File: src/rtl/mem_arb_pkg.sv
// Shared types and constants for the memory arbiter.
//   arbstate  : arbiter FSM state encoding
//   PORT_*    : requester index used for grant / last-grant tracking
//   LAT_DEFAULT : default memory access latency in cycles
package mem_arb_pkg;

   typedef enum logic [1:0] {
      IDLE   = 2'd0,
      ACCESS = 2'd1,
      DONE   = 2'd2
   } arbstate;

   localparam logic PORT_CPU = 1'b0;
   localparam logic PORT_DBG = 1'b1;

   localparam int LAT_DEFAULT = 2;

endpackage

File: src/rtl/mem_arbiter_rr_pick.sv
// Combinational two-requester round-robin picker.
//   req_i[1:0]  : request vector, bit index = port index
//   last_i      : port granted most recently
//   gnt_valid_o : at least one request present
//   gnt_idx_o   : winning port index
module rr_pick
   import mem_arb_pkg::*;
(
   input  logic [1:0] req_i,
   input  logic       last_i,
   output logic       gnt_valid_o,
   output logic       gnt_idx_o
);

   assign gnt_valid_o = |req_i;
   // On a tie the port that did not win last time goes; otherwise the lone requester.
   assign gnt_idx_o   = (req_i[0] & req_i[1]) ? ~last_i : req_i[PORT_DBG];

endmodule

File: src/rtl/mem_arbiter.sv
// Two-port arbiter (CPU / debug-loader) in front of a single fixed-latency
// memory. One access at a time; round-robin on conflict.
//   clk, reset           : clock, synchronous active-low reset
//   cpu_* / dbg_*        : level-held request ports; *_rd registered read
//                          data, *_done one-cycle completion pulse
//   cpu_stall            : cpu_req & ~cpu_done, combinational
//   mem_*                : memory strobe, write enable, address, data
//
// state  | meaning
// IDLE   | waiting for a request; grant is decided here
// ACCESS | memory access in progress, cnt counts down from LAT-1
// DONE   | winner's done pulses, read data already in its rd register
module mem_arbiter
   import mem_arb_pkg::*;
#(
   parameter int LAT   = LAT_DEFAULT,
   parameter int WIDTH = 32
)(
   input  logic             clk,
   input  logic             reset,
   input  logic             cpu_req,
   input  logic             cpu_we,
   input  logic [WIDTH-1:0] cpu_adr,
   input  logic [WIDTH-1:0] cpu_wd,
   output logic [WIDTH-1:0] cpu_rd,
   output logic             cpu_done,
   output logic             cpu_stall,
   input  logic             dbg_req,
   input  logic             dbg_we,
   input  logic [WIDTH-1:0] dbg_adr,
   input  logic [WIDTH-1:0] dbg_wd,
   output logic [WIDTH-1:0] dbg_rd,
   output logic             dbg_done,
   output logic             mem_en,
   output logic             mem_we,
   output logic [WIDTH-1:0] mem_adr,
   output logic [WIDTH-1:0] mem_wd,
   input  logic [WIDTH-1:0] mem_rd
);

   localparam int CW = (LAT > 1) ? $clog2(LAT) : 1;
   localparam logic [CW-1:0] CNT_START = CW'(LAT - 1);

   arbstate          state_q, state_d;
   logic [CW-1:0]    cnt_q, cnt_d;
   logic             last_q, last_d;
   logic             win_q, win_d;
   logic             we_q, we_d;
   logic [WIDTH-1:0] adr_q, adr_d;
   logic [WIDTH-1:0] wd_q, wd_d;
   logic [WIDTH-1:0] cpu_rd_q, cpu_rd_d;
   logic [WIDTH-1:0] dbg_rd_q, dbg_rd_d;

   logic gnt_valid;
   logic gnt_idx;
   logic in_access;
   logic first_cycle;

   rr_pick u_rr_pick (
      .req_i       ({dbg_req, cpu_req}),
      .last_i      (last_q),
      .gnt_valid_o (gnt_valid),
      .gnt_idx_o   (gnt_idx)
   );

   always_ff @(posedge clk) begin
      if (!reset) begin
         state_q  <= IDLE;
         cnt_q    <= '0;
         last_q   <= PORT_DBG;
         win_q    <= PORT_CPU;
         we_q     <= 1'b0;
         adr_q    <= '0;
         wd_q     <= '0;
         cpu_rd_q <= '0;
         dbg_rd_q <= '0;
      end else begin
         state_q  <= state_d;
         cnt_q    <= cnt_d;
         last_q   <= last_d;
         win_q    <= win_d;
         we_q     <= we_d;
         adr_q    <= adr_d;
         wd_q     <= wd_d;
         cpu_rd_q <= cpu_rd_d;
         dbg_rd_q <= dbg_rd_d;
      end
   end

   always_comb begin
      state_d  = state_q;
      cnt_d    = cnt_q;
      last_d   = last_q;
      win_d    = win_q;
      we_d     = we_q;
      adr_d    = adr_q;
      wd_d     = wd_q;
      cpu_rd_d = cpu_rd_q;
      dbg_rd_d = dbg_rd_q;
      case (state_q)
         IDLE: begin
            if (gnt_valid) begin
               win_d   = gnt_idx;
               last_d  = gnt_idx;
               we_d    = (gnt_idx == PORT_DBG) ? dbg_we  : cpu_we;
               adr_d   = (gnt_idx == PORT_DBG) ? dbg_adr : cpu_adr;
               wd_d    = (gnt_idx == PORT_DBG) ? dbg_wd  : cpu_wd;
               cnt_d   = CNT_START;
               state_d = ACCESS;
            end
         end
         ACCESS: begin
            if (cnt_q == '0) begin
               if (!we_q) begin
                  if (win_q == PORT_DBG) dbg_rd_d = mem_rd;
                  else                   cpu_rd_d = mem_rd;
               end
               state_d = DONE;
            end else begin
               cnt_d = cnt_q - CW'(1);
            end
         end
         DONE:    state_d = IDLE;
         default: state_d = IDLE;
      endcase
   end

   assign in_access   = (state_q == ACCESS);
   // Memory is strobed once per access, in the cycle the counter was loaded.
   assign first_cycle = in_access && (cnt_q == CNT_START);

   assign mem_en  = first_cycle;
   assign mem_we  = first_cycle & we_q;
   assign mem_adr = in_access ? adr_q : '0;
   assign mem_wd  = in_access ? wd_q  : '0;

   assign cpu_done  = (state_q == DONE) && (win_q == PORT_CPU);
   assign dbg_done  = (state_q == DONE) && (win_q == PORT_DBG);
   assign cpu_stall = cpu_req & ~cpu_done;

   assign cpu_rd = cpu_rd_q;
   assign dbg_rd = dbg_rd_q;

endmodule

File: config.mk
export PLATFORM = ihp-sg13g2
export DESIGN_NAME = mem_arbiter
export DESIGN_NICKNAME = d
export VERILOG_FILES = /design/src/rtl/mem_arb_pkg.sv /design/src/rtl/mem_arbiter_rr_pick.sv /design/src/rtl/mem_arbiter.sv
export SDC_FILE = /design/constraint.sdc
export NUM_CORES = 1
export LEC_CHECK = 0
export ABC_AREA = 1
export BUFFER_PORTS_ARGS = -buffer_cell sg13g2_buf_4
export CORE_MARGIN = 20
export CORE_UTILIZATION = 57
export CTS_CLUSTER_SIZE = 4
export DETAILED_ROUTE_END_ITERATION = 8
export PLACE_DENSITY = 0.89
export SETUP_SLACK_MARGIN = 0.02
export SYNTH_ARGS = -nofsm -noshare
export SYNTH_HDL_FRONTEND = slang
export SYNTH_SLANG_ARGS = --single-unit
File: constraint.sdc
create_clock -name clk -period 2.3 [get_ports clk]
set_input_delay 0.23 -clock clk [delete_from_list [all_inputs] [get_ports clk]]
set_output_delay 0.23 -clock clk [all_outputs]
set_load 0.005 [all_outputs]
# Word level (Yosys, flattened, before mapping)
# Index checks and enable logic that the tools add are counted.
dict set report totals {
  word_cells 45
  output_inout_bits 133
  ff_bits 134
}
dict set report op_classes {
  n_eq_ne 4
  n_reduce_logical 11
  n_mux 12
  n_bitwise 8
  addsub 1
}
# cell n
set ops {}
lappend ops {{two-way mux 32 bit} 4}
lappend ops {{AND reduction 4 bit} 2}
lappend ops {{AND reduction 2 bit} 3}
lappend ops {{inverter 1 bit} 5}
lappend ops {{two-way mux 1 bit} 4}
lappend ops {{two-way mux 2 bit} 2}
lappend ops {{inequality test 2 bit (second input constant)} 2}
lappend ops {{case mux 2 bit (2 select lines)} 1}
lappend ops {{AND 1 bit} 3}
lappend ops {{logical AND 1 bit} 3}
lappend ops {{equality test 2 x 1 -> 1 bit (second input constant)} 1}
lappend ops {{equality test 2 bit (second input constant)} 1}
lappend ops {{logical NOT 2 bit} 1}
lappend ops {{case mux 1 bit (2 select lines)} 1}
lappend ops {{nonzero test 2 bit} 1}
lappend ops {{OR reduction 2 bit} 1}
lappend ops {{subtractor 1 bit (second input constant)} 1}

# Logic depth before layout (Yosys ltp)
# Gate-level depths: netlist of the first run.
dict set report depth {
  depth_word 4
  ltp_mapped 9
  depth_no_buf 6
}

# Cells and area by module
# Synthesis of the first run repeated with hierarchy kept, for this count alone.
dict set report unflattened {
  cells_unflattened 987
  hier_area_um2 13617.1
}
# mod area_per_inst_um2 cells_each n_inst seq_area_each_um2
set by_module_without_submodules {}
lappend by_module_without_submodules {mem_arbiter 13582.6 984 1 6564.5}
lappend by_module_without_submodules {rr_pick 34.5 3 1 0.0}

# Least setup slack after synthesis of the first run
# Ideal clock, no wire load.
dict set report synth_timing {
  kind {register to output}
  from {register state_q[0]}
  to {output mem_adr[10]}
  slack_ns 1.402
  n_path_buf 3
  stages_incl_launch_ff 8
  required_ns 2.070
  t_arrival_ns 0.668
  cell_sequence {dfrbpq_1 > inv_2 > nor2_2 > buf_8 > inv_1 > buf_4 > buf_2 > nor2b_1}
}
dict set report synth_via {
  elab_chain_cells 2
}
# element line_no
set synth_rtl {}
lappend synth_rtl {{start: declaration} mem_arbiter.sv:44} ;# arbstate state_q, state_d;
lappend synth_rtl {{start signal: assignment} mem_arbiter.sv:78} ;# state_q <= state_d;
lappend synth_rtl {{equality test 2 x 1 -> 1 bit} mem_arbiter.sv:128} ;# assign in_access = (state_q == ACCESS);
lappend synth_rtl {{two-way mux 32 bit} mem_arbiter.sv:134} ;# assign mem_adr = in_access ? adr_q : '0;
lappend synth_rtl {{end: declaration} mem_arbiter.sv:36} ;# output logic [WIDTH-1:0] mem_adr,
# Every way passes these cells.

# Worst setup path after layout of the first run
dict set report layout_timing {
  from {register state_q[0]}
  to {output mem_wd[6]}
}
dict set report layout_via {
  elab_chain_cells 2
}
# element line_no
set layout_rtl {}
lappend layout_rtl {{equality test 2 x 1 -> 1 bit} mem_arbiter.sv:128}
lappend layout_rtl {{two-way mux 32 bit} mem_arbiter.sv:135} ;# assign mem_wd = in_access ? wd_q : '0;
lappend layout_rtl {{end: declaration} mem_arbiter.sv:37} ;# output logic [WIDTH-1:0] mem_wd,
# Every way passes these cells.

==> results of run 1 <==
[routing by layer]
metal   up-vias  GRT usage [%]  routed length (microns)
Metal1     4104              -                        -
Metal2     3474          31.81                    19710
Metal3      265          19.71                    16840
Metal4        2         0.5000                     1746
Metal5        -              0                        1
[area by class of cell]
class                   instances  area share, %
flip-flops and latches        134          31.32
multi-input cells             733          31.01
repair buffers                412          24.61
clock buffers                  49          7.178
tie cells                     134          4.641
inverters                      40          1.074
clock inverters                 6         0.1558
[synth_stat cells]
cell	instances	area share (%)
nor2b_1	195	12
buf_2	16	0.99
a21oi_1	2	0.12
buf_1	13	0.64
tiehi	1	0.049
nand4_1	64	4.7
inv_4	1	0.074
buf_16	4	1.2
nand3_1	4	0.25
nor2_2	4	0.30
nand2b_1	4	0.25
inv_2	1	0.049
nand2b_2	60	5.9
nand2_1	199	9.8
buf_8	28	4.5
buf_4	21	2.1
inv_1	38	1.4
nor2_1	132	6.5
nor3_1	4	0.25
dfrbpq_1	134	45
o21ai_1	65	4.0
[worst max-delay path by stage]
stage | start | to | slack, ns | depth (start not counted)
2_1_floorplan | state_q[0]$_SDFFE_PN0P_ | mem_adr[10] | 1.40 | 7
3_3_place_gp | state_q[0]$_SDFFE_PN0P_ | dbg_rd[2]$_SDFFE_PN0P_ | 0.92 | 10
3_5_place_dp | state_q[0]$_SDFFE_PN0P_ | dbg_rd[2]$_SDFFE_PN0P_ | 0.80 | 10
4_1_cts | state_q[0]$_SDFFE_PN0P_ | mem_wd[6] | 0.53 | 8
5_1_grt | state_q[0]$_SDFFE_PN0P_ | mem_wd[6] | 0.42 | 8
6_report | state_q[0]$_SDFFE_PN0P_ | mem_wd[6] | 0.53 | 8
[state kept, by name, indices dropped and copies added, names as in the netlist]
register,flops
we_q,1
cpu_rd,32
win_q,1
wd_q,32
adr_q,32
state_q,2
dbg_rd,32
cnt_q,1
last_q,1
[power by group through the flow]
stage	Combinational, mW	Sequential [mW]	Clock, mW
after CTS	1.17	3.53	2.94
final	1.18	3.53	2.93
after global routing	1.29	3.55	3.05
after floorplan	0.814	3.52	0
after detailed placement	1.15	3.55	0
after global placement	1.12	3.55	0
[worst register-to-register path: stages (launching register included)]
cell and delay (ns):
dfrbpq_1 0.22, inv_2 0.04, nor2_2 0.08, buf_1 0.17, buf_1 0.18, buf_1 0.13, buf_1 0.14, buf_1 0.17
nand4_1 0.16, nand2_1 0.09, nor2b_1 0.05
[cells by family (layout without fill, tap and decap cells)]
kind of cell / count (synthesis) / in the layout / synth area share, %
simple gates: 666 / 666 / 40.13
flops: 134 / 134 / 44.71
buf+inv: 122 / 507 / 10.97
compound gates: 67 / 67 / 4.140
other cells: 1 / 134 / 0.04943
==> summary.md, run 1 <==
| Metric | Value |
|---|---|
| Clock slew at reported path FFs | 0.02 ns |
| Relative slew slack | 84.17% |
| RePlAce Congestion | 0.6525 |
| Max cap viols | 0 |
| Antenna violations before repair | 0 |
| Cts bufs inserted | 49 |
| Postcts setup bufs | 0 |
| Reg2reg setup slack | 0.74 ns |
| Internal power | 6.134 mW |
| Kind of cell adding the most delay to the critical path | buffers and inverters |
| Worst reg2reg endpoint | dbg_rd[2]$_SDFFE_PN0P_ |
| Peak VDD IR | 0.005377 V |
| Fin util | 84.34% |
| Sequential area share after synthesis | 44.71% |
| PnR worst setup slack | 0.5264 ns |
| Die height | 200.5 microns |
| Fin crit share | 77.11% |
| Min Hold Slack | 0.07280 ns |
| # diodes | 0 |
| Final TNS setup | 0 ns |
| Syn Inst Count | 990 |
| First-pass GRT wire length | 57.22 mm |
| Antenna Nets Post-Route | 0 |
| Leak Pwr | 448.0 nW |
| Flop pwr share | 46.2% |
| RSZ-0062 raised after global routing | no |
| WP data arrival | 1.54 ns |
| WP buf/inv | 6 |
| Max Fanout on Critical Path | 8 |
| Clk root buf | buf_8 |
| Row count | 41 |
| Reg area | 6565 sq um |
| Worst hold start | reset |
| Pre-CTS setup slack | 0.8020 ns |
| Grt total ovfl | 0 |
| # Taps | 0 |
| WL per Instance | 25.40 microns |
| Max Freq | 563.8 MHz |
| Worst skew pair latency | 0.37 ns |
| 1st-iter DRT viols | 545 |
| CP Class | flip-flop to primary output |
| First-pass DRT Iterations | 5 |
| Status | complete, but fails checks |
| Worst-margin pin slew | 0.3969 ns |
| HP Class | input port to flip-flop |
| Crit path required time | 2.07 ns |
| Largest net degree at the start of global routing | 17 |
| Crit-path max cell delay | 0.22 ns |
| Bufs on Longest Clock Path | 3 |
| Switching part of the total | 19.72% |
| Via count | 7,845 |
| FF+latch count, synth | 134 |
| Combinational Power Share | 15.4% |
| Max-fanout violation count | 1 |
| Syn. warnings | 1 |
| Avg Cell Area, Syn | 14.83 sq um |
| Psw | 1.507 mW |
| Count of cell types in the netlist | 21 |
| Final wirelength | 38.30 mm |
| Most common cell after layout, fill and taps aside | buf_4 |
| FILL cells | 926 |
| Number of I/O port buffers | 298 |
| Post-CTS Hold Buffers | 0 |
| Most frequent CP cell | buf_1 |
| Worst Setup End Kind | primary output |
| H-tree levels | 5 |
| Area after DPL | 19,420 sq um |
| Die Wd | 200.5 microns |
| Crit-path cells | inv_2 > nor2_2 > inv_1 > buf_1 > buf_2 > buf_1 > nor2b_1 > buf_4 |
| Reg2reg start | state_q[0]$_SDFFE_PN0P_ |
| Area of the multi-input gates | 6499 sq um |
| Final Skew | 0.01396 ns |
| Clock power frac | 38.3% |
| Total Routing Usage GR | 12.66% |
| Min Tclk post-route | 1.774 ns |
| R2R cell count | 10 |
| Post-layout net count | 1,670 |
| DR DRC count | 0 |
| Final cell count without fillers | 1,508 |
| Synth-to-layout area growth | 42.73% |
| HPWL after DPL | 30.11 mm |
| Vias in the first global route | 8,073 |
| Max-slew violation total from the final report | 0 |
| DIE AREA | 40,200 sq um |
| TritonCTS clock tree | built |
| Effective utilization at floorplan | 59.09% |
| Vias/cell | 5.202 |
| Worst hold endpoint | adr_q[17]$_SDFFE_PN0P_ |
| CTS sink count | 134 |
| Setup violators final | 0 |
| Failing checks | max-fanout violations |
| Crit path max-delay cell type | dfrbpq_1 |
| Layout cell share with drive strength beyond 1 | 27.59% |
| Cell area power density | 364.6 nW/um^2 |
| Finished Cell Area | 20,960 sq um |
| Post-CTS resize count | 0 |
| Hold Vio Cnt, Final | 0 |
| Most frequent cells in the layout | 298 x buf_4, 199 x nand2_1, 195 x nor2b_1 |
| CP Launch Type | flip-flop |
| Tot Pwr | 7.642 mW |
| Core area | 24,850 sq um |
| Synth Cell Area | 14,680 sq um |
| Placed insts | 1,453 |
| Hold Path Stages | 3 |
| # IOs | 299 |
No activity file was read; power rests on OpenSTA's default activity.
==> run 2, diff against run 1 <==
--- a/config.mk
+++ b/config.mk
@@ -8,10 +8,10 @@
 export ABC_AREA = 1
 export BUFFER_PORTS_ARGS = -buffer_cell sg13g2_buf_4
 export CORE_MARGIN = 20
-export CORE_UTILIZATION = 57
+export CORE_UTILIZATION = 53
 export CTS_CLUSTER_SIZE = 4
 export DETAILED_ROUTE_END_ITERATION = 8
-export PLACE_DENSITY = 0.89
+export PLACE_DENSITY = 0.83
 export SETUP_SLACK_MARGIN = 0.02
 export SYNTH_ARGS = -nofsm -noshare
 export SYNTH_HDL_FRONTEND = slang
==> constraint.sdc (replaced) <==
create_clock -name clk -period 1.8 [get_ports clk]
set_input_delay 0.18 -clock clk [delete_from_list [all_inputs] [get_ports clk]]
set_output_delay 0.18 -clock clk [all_outputs]
set_load 0.005 [all_outputs]
==> run 2 against run 1 <==
Effect of this change: the run still ends with max-fanout violations unresolved; first-iteration DRC count fell by 40%; global-route usage fell by 1.2 points; non-clock buffer count rose by 20; sequential cell count did not move; combinational power rose by 29%.
==> summary.md, run 2 (synthesized netlist as in run 1, its figures left out) <==
| Metric | Value |
|---|---|
| Hold Vio Cnt, Final | 0 |
| Final Skew | 0.008577 ns |
| First-pass GRT wire length | 54.99 mm |
| Relative slew slack | 81.96% |
| Pre-CTS setup slack | 0.3720 ns |
| Fin util | 78.32% |
| Bufs on Longest Clock Path | 3 |
| Total Routing Usage GR | 11.50% |
| Synth-to-layout area growth | 44.01% |
| HPWL after DPL | 30.51 mm |
| Effective utilization at floorplan | 54.39% |
| FILL cells | 1,129 |
| Combinational Power Share | 15.5% |
| Worst hold endpoint | win_q$_SDFFE_PN0P_ |
| 1st-iter DRT viols | 325 |
| Worst skew pair latency | 0.37 ns |
| PnR worst setup slack | 0.2324 ns |
| Antenna violations before repair | 0 |
| TritonCTS clock tree | built |
| Most common cell after layout, fill and taps aside | buf_4 |
| Post-CTS resize count | 0 |
| Vias/cell | 5.016 |
| R2R cell count | 10 |
| Cts bufs inserted | 49 |
| CP Class | flip-flop to primary output |
| Via count | 7,665 |
| Die height | 206.4 microns |
| Final TNS setup | 0 ns |
| H-tree levels | 5 |
| DIE AREA | 42,620 sq um |
| Final wirelength | 36.84 mm |
| Max-fanout violation count | 1 |
| # diodes | 0 |
| # Taps | 0 |
| WP data arrival | 1.39 ns |
| Grt total ovfl | 0 |
| Number of I/O port buffers | 298 |
| Leak Pwr | 563.4 nW |
| CTS sink count | 134 |
| GRT busiest layer | Metal2 |
| Setup violators final | 0 |
| Clk root buf | buf_8 |
| Metal4 usage | 0.2004% |
| Row count | 43 |
| Metal2 GRT Util | 27.67% |
| Status | complete, but fails checks |
| Max Freq | 637.9 MHz |
| First-pass DRT Iterations | 4 |
| Crit path required time | 1.62 ns |
| Most frequent cells in the layout | 302 x buf_4, 199 x nand2_1, 195 x nor2b_1 |
| Internal power | 7.859 mW |
| Antenna Nets Post-Route | 0 |
| Largest net degree at the start of global routing | 17 |
| Worst hold start | dbg_req |
| Worst-margin pin slew | 0.4522 ns |
| # IOs | 299 |
| Metal3 Use GR | 19.07% |
| Min Tclk post-route | 1.568 ns |
| Worst reg2reg endpoint | cpu_rd[6]$_SDFFE_PN0P_ |
| Fin crit share | 87.09% |
| Max Fanout on Critical Path | 8 |
| Layout cell share with drive strength beyond 1 | 27.62% |
| Die Wd | 206.4 microns |
| HP Class | input port to flip-flop |
| RePlAce Congestion | 0.6400 |
| Reg2reg start | state_q[0]$_SDFFE_PN0P_ |
| Max cap viols | 0 |
| Flop pwr share | 46.3% |
| Clock slew at reported path FFs | 0.02 ns |
| Peak VDD IR | 0.005952 V |
| Core area | 26,990 sq um |
| Reg2reg setup slack | 0.36 ns |
| Max-slew violation total from the final report | 0 |
| WL per Instance | 24.11 microns |
| CP Launch Type | flip-flop |
| Switching part of the total | 19.50% |
| Cell area power density | 461.8 nW/um^2 |
| Vias in the first global route | 8,089 |
| RSZ-0062 raised after global routing | no |
| DR DRC count | 0 |
| Hold Path Stages | 3 |
| Post-layout net count | 1,690 |
| Worst Setup End Kind | primary output |
| Psw | 1.903 mW |
| Clock power frac | 38.2% |
| Failing checks | max-fanout violations |
==> run 2: cell count changes in the layout (fill, tap and decap cells not counted) <==
cell,before,now
buf_2,3,5
buf_1,111,124
buf_4,298,302
dlygate4sd3_1,0,1
==> run 2: how the worst max path moves through the flow <==
stage                                       start                       to  slack [ns]
final                     state_q[0]$_SDFFE_PN0P_              mem_adr[21]        0.23
after global routing      state_q[0]$_SDFFE_PN0P_              mem_adr[21]        0.14
after CTS                 state_q[0]$_SDFFE_PN0P_              mem_adr[21]        0.11
after detailed placement  state_q[0]$_SDFFE_PN0P_   cpu_rd[4]$_SDFFE_PN0P_        0.37
after global placement    state_q[0]$_SDFFE_PN0P_   cpu_rd[7]$_SDFFE_PN0P_        0.43
after floorplan           state_q[0]$_SDFFE_PN0P_  cpu_rd[10]$_SDFFE_PN0P_        0.94
==> run 2: power by group through the flow <==
stage               clock, mW  sequential [mW]  combinational [mW]
global route             3.88             4.54                1.66
detailed placement          0             4.54                1.50
CTS                      3.75             4.52                1.51
floorplan                   0             4.50                1.04
global placement            0             4.54                1.47
finish                   3.73             4.52                1.52
==> run 2: worst max-delay path, cell delays in order, from the launching register on <==
cell	delay, ns
dfrbpq_1	0.22
inv_2	0.04
nor2_2	0.07
inv_1	0.07
buf_2	0.11
buf_1	0.15
buf_2	0.13
nor2b_1	0.10
buf_4	0.12
==> run 2: final cells by class <==
class                   count  area (sq um)  share of cell area (%)
multi-input cells         733          6499                   30.74
clock buffers              49          1504                   7.114
repair buffers            432          5345                   25.28
clock inverters             6         32.66                  0.1545
inverters                  40         225.0                   1.064
tie cells                 134         972.5                   4.600
flip-flops and latches    134          6565                   31.05
==> run 2: metal layers <==
metal   vias to the layer above  wire [microns]  part of all wire [%]
Metal3                      152           17030                    46
Metal1                     4156               -                     -
Metal4                        0            1006                   2.7
Metal5                        -               0                     0
Metal2                     3357           18800                    51
==> run 2: repair_timing <==
| action | in CTS | in global routing |
|---|---|---|
| endpoints found under the hold margin | 0 | 1 |
| hold buffers | 0 | 1 |
| setup buffers | 0 | 2 |
| endpoints found under the setup margin | 0 | 3 |
==> run 2: through the flow <==
stage                     hold WS (ns)  cells  instance area [sq um]  power [mW]
final                          0.03749   1528                  21140       9.763
after global routing           0.03635   1528                  21140       10.09
after CTS                     0.003301   1525                  21110       9.780
after detailed placement        0.3090   1470                  19580       6.043
after global placement          0.3036   1470                  19580       6.007
after floorplan                 0.2757   1123                  15650       5.544
